[src/rtl/stove_heater_scheduler.sv]
// stove_heater_scheduler
// Shares a limited heating supply between cooking surfaces. Each surface's
// power level (0..9) becomes a number of heater-on slots in a 9-slot period.
// No more than MAX_ACTIVE heaters conduct in any one slot.
// Demand left unserved at the end of a period is dropped, and this raises a
// one-cycle overload pulse.
//
// Build option: define STOVE_SCHED_ROUND_ROBIN_EN to rotate arbitration
// priority with a round-robin pointer. Left undefined, the arbiter uses
// fixed priority, with surface 0 highest.
//
// state    | meaning
// ---------+----------------------------------------------------------
// ST_IDLE  | stove off; outputs, credits, pointer and counters cleared
// ST_RUN   | slot timer running, heaters scheduled at each boundary

module stove_heater_scheduler #(
   parameter int SURFACES   = 4,
   parameter int MAX_ACTIVE = 2,
   parameter int TICK_DIV   = 50000
) (
   input  logic                  clk,
   input  logic                  async_reset,
   input  logic                  enable,
   input  logic [4*SURFACES-1:0] power_levels,
   output logic [SURFACES-1:0]   heater_on,
   output logic [3:0]            slot_index,
   output logic                  period_start,
   output logic                  overload
);

   localparam int CNT_W = $clog2(TICK_DIV);

   typedef enum logic {
      ST_IDLE = 1'b0,
      ST_RUN  = 1'b1
   } state_t;

   state_t                     state_q;
   state_t                     state_d;
   logic                       boundary;

   // Slot timer counts down; a boundary is the edge where it sits at zero.
   logic [CNT_W-1:0]           tick_q;
   logic [3:0]                 next_slot_q;
   logic                       first_slot;

   logic [SURFACES-1:0][3:0]   credit_q;
   logic [SURFACES-1:0][3:0]   credit_d;
   logic [SURFACES-1:0][3:0]   lvl;
   logic                       any_credit;

   logic [SURFACES-1:0]        req;
   logic [SURFACES-1:0]        grant;
   int                         n_granted;
   int                         scan_idx;

`ifdef STOVE_SCHED_ROUND_ROBIN_EN
   localparam int PTR_W = (SURFACES > 1) ? $clog2(SURFACES) : 1;
   logic [PTR_W-1:0]           rr_ptr_q;
   logic [PTR_W-1:0]           rr_ptr_d;
   int                         last_idx;
`endif

   assign first_slot = (next_slot_q == 4'd0);
   assign any_credit = |credit_q;

   // FSM state register; reset takes priority over everything.
   always_ff @(posedge clk) begin
      if (async_reset) begin
         state_q <= ST_IDLE;
      end else begin
         state_q <= state_d;
      end
   end

   // Next-state decode and boundary detection.
   always_comb begin
      state_d  = state_q;
      boundary = 1'b0;
      case (state_q)
         ST_IDLE: begin
            if (enable) begin
               state_d = ST_RUN;
            end
         end
         ST_RUN: begin
            if (!enable) begin
               state_d = ST_IDLE;
            end else begin
               boundary = (tick_q == '0);
            end
         end
         default: state_d = ST_IDLE;
      endcase
   end

   // Clamp levels to 9 and build this slot's request vector.
   // Slot 0 reads the live levels; every later slot runs off the credits
   // snapshotted at slot 0.
   always_comb begin
      lvl = '0;
      req = '0;
      for (int i = 0; i < SURFACES; i++) begin
         lvl[i] = (power_levels[4*i +: 4] > 4'd9) ? 4'd9 : power_levels[4*i +: 4];
         req[i] = first_slot ? (lvl[i] != 4'd0) : (credit_q[i] != 4'd0);
      end
   end

   // Arbiter: scan from the start position (wrapping) and grant the first
   // MAX_ACTIVE requesters.
   always_comb begin
      grant     = '0;
      n_granted = 0;
      scan_idx  = 0;
`ifdef STOVE_SCHED_ROUND_ROBIN_EN
      last_idx  = 0;
`endif
      for (int k = 0; k < SURFACES; k++) begin
`ifdef STOVE_SCHED_ROUND_ROBIN_EN
         scan_idx = int'(rr_ptr_q) + k;
`else
         scan_idx = k;
`endif
         if (scan_idx >= SURFACES) begin
            scan_idx = scan_idx - SURFACES;
         end
         for (int i = 0; i < SURFACES; i++) begin
            if ((i == scan_idx) && req[i] && (n_granted < MAX_ACTIVE)) begin
               grant[i]  = 1'b1;
               n_granted = n_granted + 1;
`ifdef STOVE_SCHED_ROUND_ROBIN_EN
               last_idx  = i;
`endif
            end
         end
      end
   end

   // Credit update: slot 0 reloads from the levels, minus one if granted.
   always_comb begin
      credit_d = credit_q;
      for (int i = 0; i < SURFACES; i++) begin
         credit_d[i] = (first_slot ? lvl[i] : credit_q[i]) - {3'b000, grant[i]};
      end
   end

`ifdef STOVE_SCHED_ROUND_ROBIN_EN
   // The pointer moves to just past the last surface granted, and only when
   // something was granted.
   always_comb begin
      rr_ptr_d = rr_ptr_q;
      if (|grant) begin
         rr_ptr_d = ((last_idx + 1) >= SURFACES) ? '0 : PTR_W'(last_idx + 1);
      end
   end
`endif

   // Datapath registers. Leaving RUN clears everything immediately, so the
   // current slot is abandoned rather than finished.
   always_ff @(posedge clk) begin
      if (async_reset || (state_d == ST_IDLE)) begin
         tick_q       <= '0;
         next_slot_q  <= 4'd0;
         credit_q     <= '0;
         heater_on    <= '0;
         slot_index   <= 4'd0;
         period_start <= 1'b0;
         overload     <= 1'b0;
`ifdef STOVE_SCHED_ROUND_ROBIN_EN
         rr_ptr_q     <= '0;
`endif
      end else begin
         period_start <= 1'b0;
         overload     <= 1'b0;
         if (boundary) begin
            tick_q      <= CNT_W'(TICK_DIV - 1);
            slot_index  <= next_slot_q;
            next_slot_q <= (next_slot_q == 4'd8) ? 4'd0 : next_slot_q + 4'd1;
            heater_on   <= grant;
            credit_q    <= credit_d;
`ifdef STOVE_SCHED_ROUND_ROBIN_EN
            rr_ptr_q    <= rr_ptr_d;
`endif
            if (first_slot) begin
               period_start <= 1'b1;
               overload     <= any_credit;
            end
         end else if (state_q == ST_RUN) begin
            tick_q <= tick_q - 1'b1;
         end
      end
   end

endmodule
[config.mk]
export PLATFORM = ihp-sg13g2
export DESIGN_NAME = stove_heater_scheduler
export DESIGN_NICKNAME = d
export VERILOG_FILES = /design/src/rtl/stove_heater_scheduler.sv
export SDC_FILE = /design/constraint.sdc
export NUM_CORES = 1
export LEC_CHECK = 0
export BUFFER_PORTS_ARGS = -buffer_cell sg13g2_buf_1
export CORE_MARGIN = 22
export CORE_UTILIZATION = 46
export DETAILED_ROUTE_END_ITERATION = 7
export PLACE_DENSITY = 0.65
export SYNTH_ARGS = -nofsm -noshare
export SYNTH_HDL_FRONTEND = slang
export SYNTH_SLANG_ARGS = --single-unit
[constraint.sdc]
create_clock -name clk -period 2.2 [get_ports clk]
set_clock_uncertainty 0.1 [all_clocks]
set_input_delay 0.66 -clock clk [delete_from_list [all_inputs] [get_ports clk]]
set_output_delay 0.66 -clock clk [all_outputs]
set_load 0.02 [all_outputs]
==> impl_metrics.env <==
export IMPL_status="completed"
export IMPL_pin_count=29
export IMPL_register_area_um2=2300
export IMPL_endpoint_kind="flop"
export IMPL_drtIter0Drc=143
export IMPL_critPathTopFamily="simple AND/OR/NAND/NOR gates"
export IMPL_final_area_um2=5820
export IMPL_cts_setup_buffers=0
export IMPL_multiInputGateArea_um2=2600
export IMPL_cts_tree="done"
export IMPL_slowest_stage="nor4_2"
export IMPL_grt_util_metal3_pct=9.39
export IMPL_grt_busiest_layer="Metal2"
export IMPL_core_area_um2=10700
export IMPL_first_pass_iters=4
export IMPL_die_h_um=149
export IMPL_synth_seq_cells=47
export IMPL_period_share_pct=80.3
export IMPL_cts_buffers=9
export IMPL_cts_resized=0
export IMPL_die_w_um=149
export IMPL_cp_data_required_time_ns=2.21
export IMPL_n_antenna_cell=0
export IMPL_cp_max_fo=8
export IMPL_dp_slack_ns=0.192
export IMPL_vias=2538
export IMPL_drc=0
export IMPL_synth_cells=341
export IMPL_antenna_found_initial=0
export IMPL_fin_util_pct=54.2
export IMPL_path_clk_slew_ns=0.05
export IMPL_vias_per_cell=5.85
export IMPL_worstHoldStart="heater_on[1]"
export IMPL_syn_avg_cell_area_um2=14.9
export IMPL_setup_viol=0
export IMPL_cts_root_buffer="buf_4"
export IMPL_synthTopCellsByArea="dfrbpq_1 (45%), o21ai_1 (5.9%), nor2_1 (5.6%)"
export IMPL_tightest_slew_ns=0.323
export IMPL_yosysTopAreaCell="dfrbpq_1"
export IMPL_crit_chain="nor4_2 > nand3_1 > nor4_2 > buf_1 > buf_1 > nand2_1 > a21oi_1 > nor3_1"
export IMPL_globalRoute_totalOverflow=0
export IMPL_gp_congestion=0.509
export IMPL_slowest_delay_ns=0.31
export IMPL_hold_viol_final=0
export IMPL_drv_slew=0
export IMPL_area_growth_pct=14.1
export IMPL_relSlewSlack_pct=87.1
export IMPL_cp_num_buf_inv=2
export IMPL_start_kind="flop"
export IMPL_yosys_top_cells_count="dfrbpq_1 (47), nor2_1 (39), o21ai_1 (33), a21oi_1 (29), nand2_1 (28)"
export IMPL_grt_usage_pct=5.85
export IMPL_clock_latency_ns=0.23
export IMPL_ys_seq_area_share_pct=45.2
export IMPL_cp_startpoint="tick_q[1]"
export IMPL_hold_class="reg -> reg"
export IMPL_drive_gt1_share_pct=3.23
export IMPL_synth_area_um2=5100
export IMPL_placed_cell_area_um2=5680
export IMPL_netlist_area_leader_share_pct=45.2
export IMPL_fin_ws_ns=0.434
export IMPL_drv_fanout=0
export IMPL_wl_per_cell_um=21.0
export IMPL_postRouteAntennaNets=0
export IMPL_ys_flop_type="dfrbpq_1"
export IMPL_grt_pass1_wl_um=14900
export IMPL_wirelength_um=9120
export IMPL_cts_sinks=47
export IMPL_path_class="reg -> reg"
export IMPL_maxCapViolations=0
export IMPL_hold_ws_ns=0.198
export IMPL_min_period_ns=1.77
export IMPL_cts_buffer_depth=2
export IMPL_powerDensity_nw_per_um2=293
export IMPL_portBuffers=28
export IMPL_cp_arrival_ns=1.77
export IMPL_synth_most_common_cell="dfrbpq_1"
export IMPL_ir_drop_v=0.00486
export IMPL_rows=27
export IMPL_wl_metal2_um=4740
export IMPL_die_area_um2=22300
export IMPL_ys_warn_count=1
export IMPL_use_metal2_pct=14.2
export IMPL_h_tree_depth=3
export IMPL_rsz0062_at_grt="no"
export IMPL_finalSetupTns_ns=0
export IMPL_power_leakage_nw=324
export IMPL_taps=0
export IMPL_start_util_pct=47.5
export IMPL_grt_metal4_usage_pct=0.422
export IMPL_fill_cells=633
export IMPL_rr_startpoint="tick_q[1]"
export IMPL_metal3WireLength_um=4050
export IMPL_grt_pass1_vias=2568
export IMPL_final_nets=454
export IMPL_postCtsHoldBufs=0
export IMPL_timing_fmax_mhz=566
export IMPL_dpl_hpwl_um=7170
export IMPL_wl_metal4_um=325
export IMPL_grt_max_degree=9
export IMPL_yosysUniqueCellTypes=32
## path summary, 6_finish.rpt
path / endpoint / slack, ns / depth (start not counted)
worst max-delay path: next_slot_q[3] / 0.43 / 8
worst min-delay path: heater_on[1] / 0.20 / 2
worst max register to register: next_slot_q[3] / 0.43 / 8
worst min register to register: heater_on[1] / 0.20 / 2
## tightest hold or removal path: stages, from the launching register on
cell,delay (ns)
dfrbpq_1,0.18
nand2_1,0.03
a21oi_1,0.05
## final cells by class
type	instances	share of cell area (%)
multi-input cells	267	44.7
flip-flops and latches	47	39.6
repair buffers	52	6.49
tie cells	47	5.87
clock buffers	9	2.25
inverters	11	1.03
clock inverters	1	0.0936
## cells by family (layout without fill, tap and decap cells)
family	Yosys count	after routing	share of synthesized area, %
simple gates	178	178	32.3
compound gates	70	70	12.9
flops	47	47	45.2
buf+inv	26	73	3.70
xor+xnor	14	14	3.99
mux	5	5	1.78
other cells	1	47	0.142
## per-layer routing
layer | vias to the layer above | share of wire (%)
Metal1 | 1378 | -
Metal3 | 36 | 44
Metal2 | 1124 | 52
Metal5 | - | 0
Metal4 | 0 | 3.6
## metrics by stage
| stage | total power (W) | instances |
|---|---|---|
| CTS | 0.00171 | 434 |
| finish | 0.00170 | 434 |
| detailed placement | 0.00138 | 424 |
| global placement | 0.00138 | 424 |
| floorplan | 0.00133 | 387 |
| global route | 0.00177 | 434 |
## power breakdown
group / total (W) / switching [W] / internal, W
clock: 0.000337 / 0.000185 / 0.000152
sequential: 0.00119 / 0.0000121 / 0.00118
combinational: 0.000175 / 0.000110 / 0.0000651
total: 0.00170 / 0.000307 / 0.00140
## layout by cell type, fill, tap and decap left out, drive strengths merged
master and n:
buf 61, dfrbpq 47, tiehi 47, nor2 40, o21ai 33, a21oi 29
nand2 29, nor3 20, nand3 17, nor4 13, inv 12, nor2b 12
and2 8, or2 8, nand4 7, xnor2 7, xor2 7, nand2b 6
or4 6, nand3b 6, mux2 5, a22oi 5, or3 2, and4 2
a221oi 2, and3 2, a21o 1
## state kept, by name (all words and copies together), names as in the netlist
name          cells
credit_q         16
tick_q           16
heater_on         4
period_start      1
slot_index        4
next_slot_q       4
state_q           1
overload          1
(Power assumes the default switching activity.)
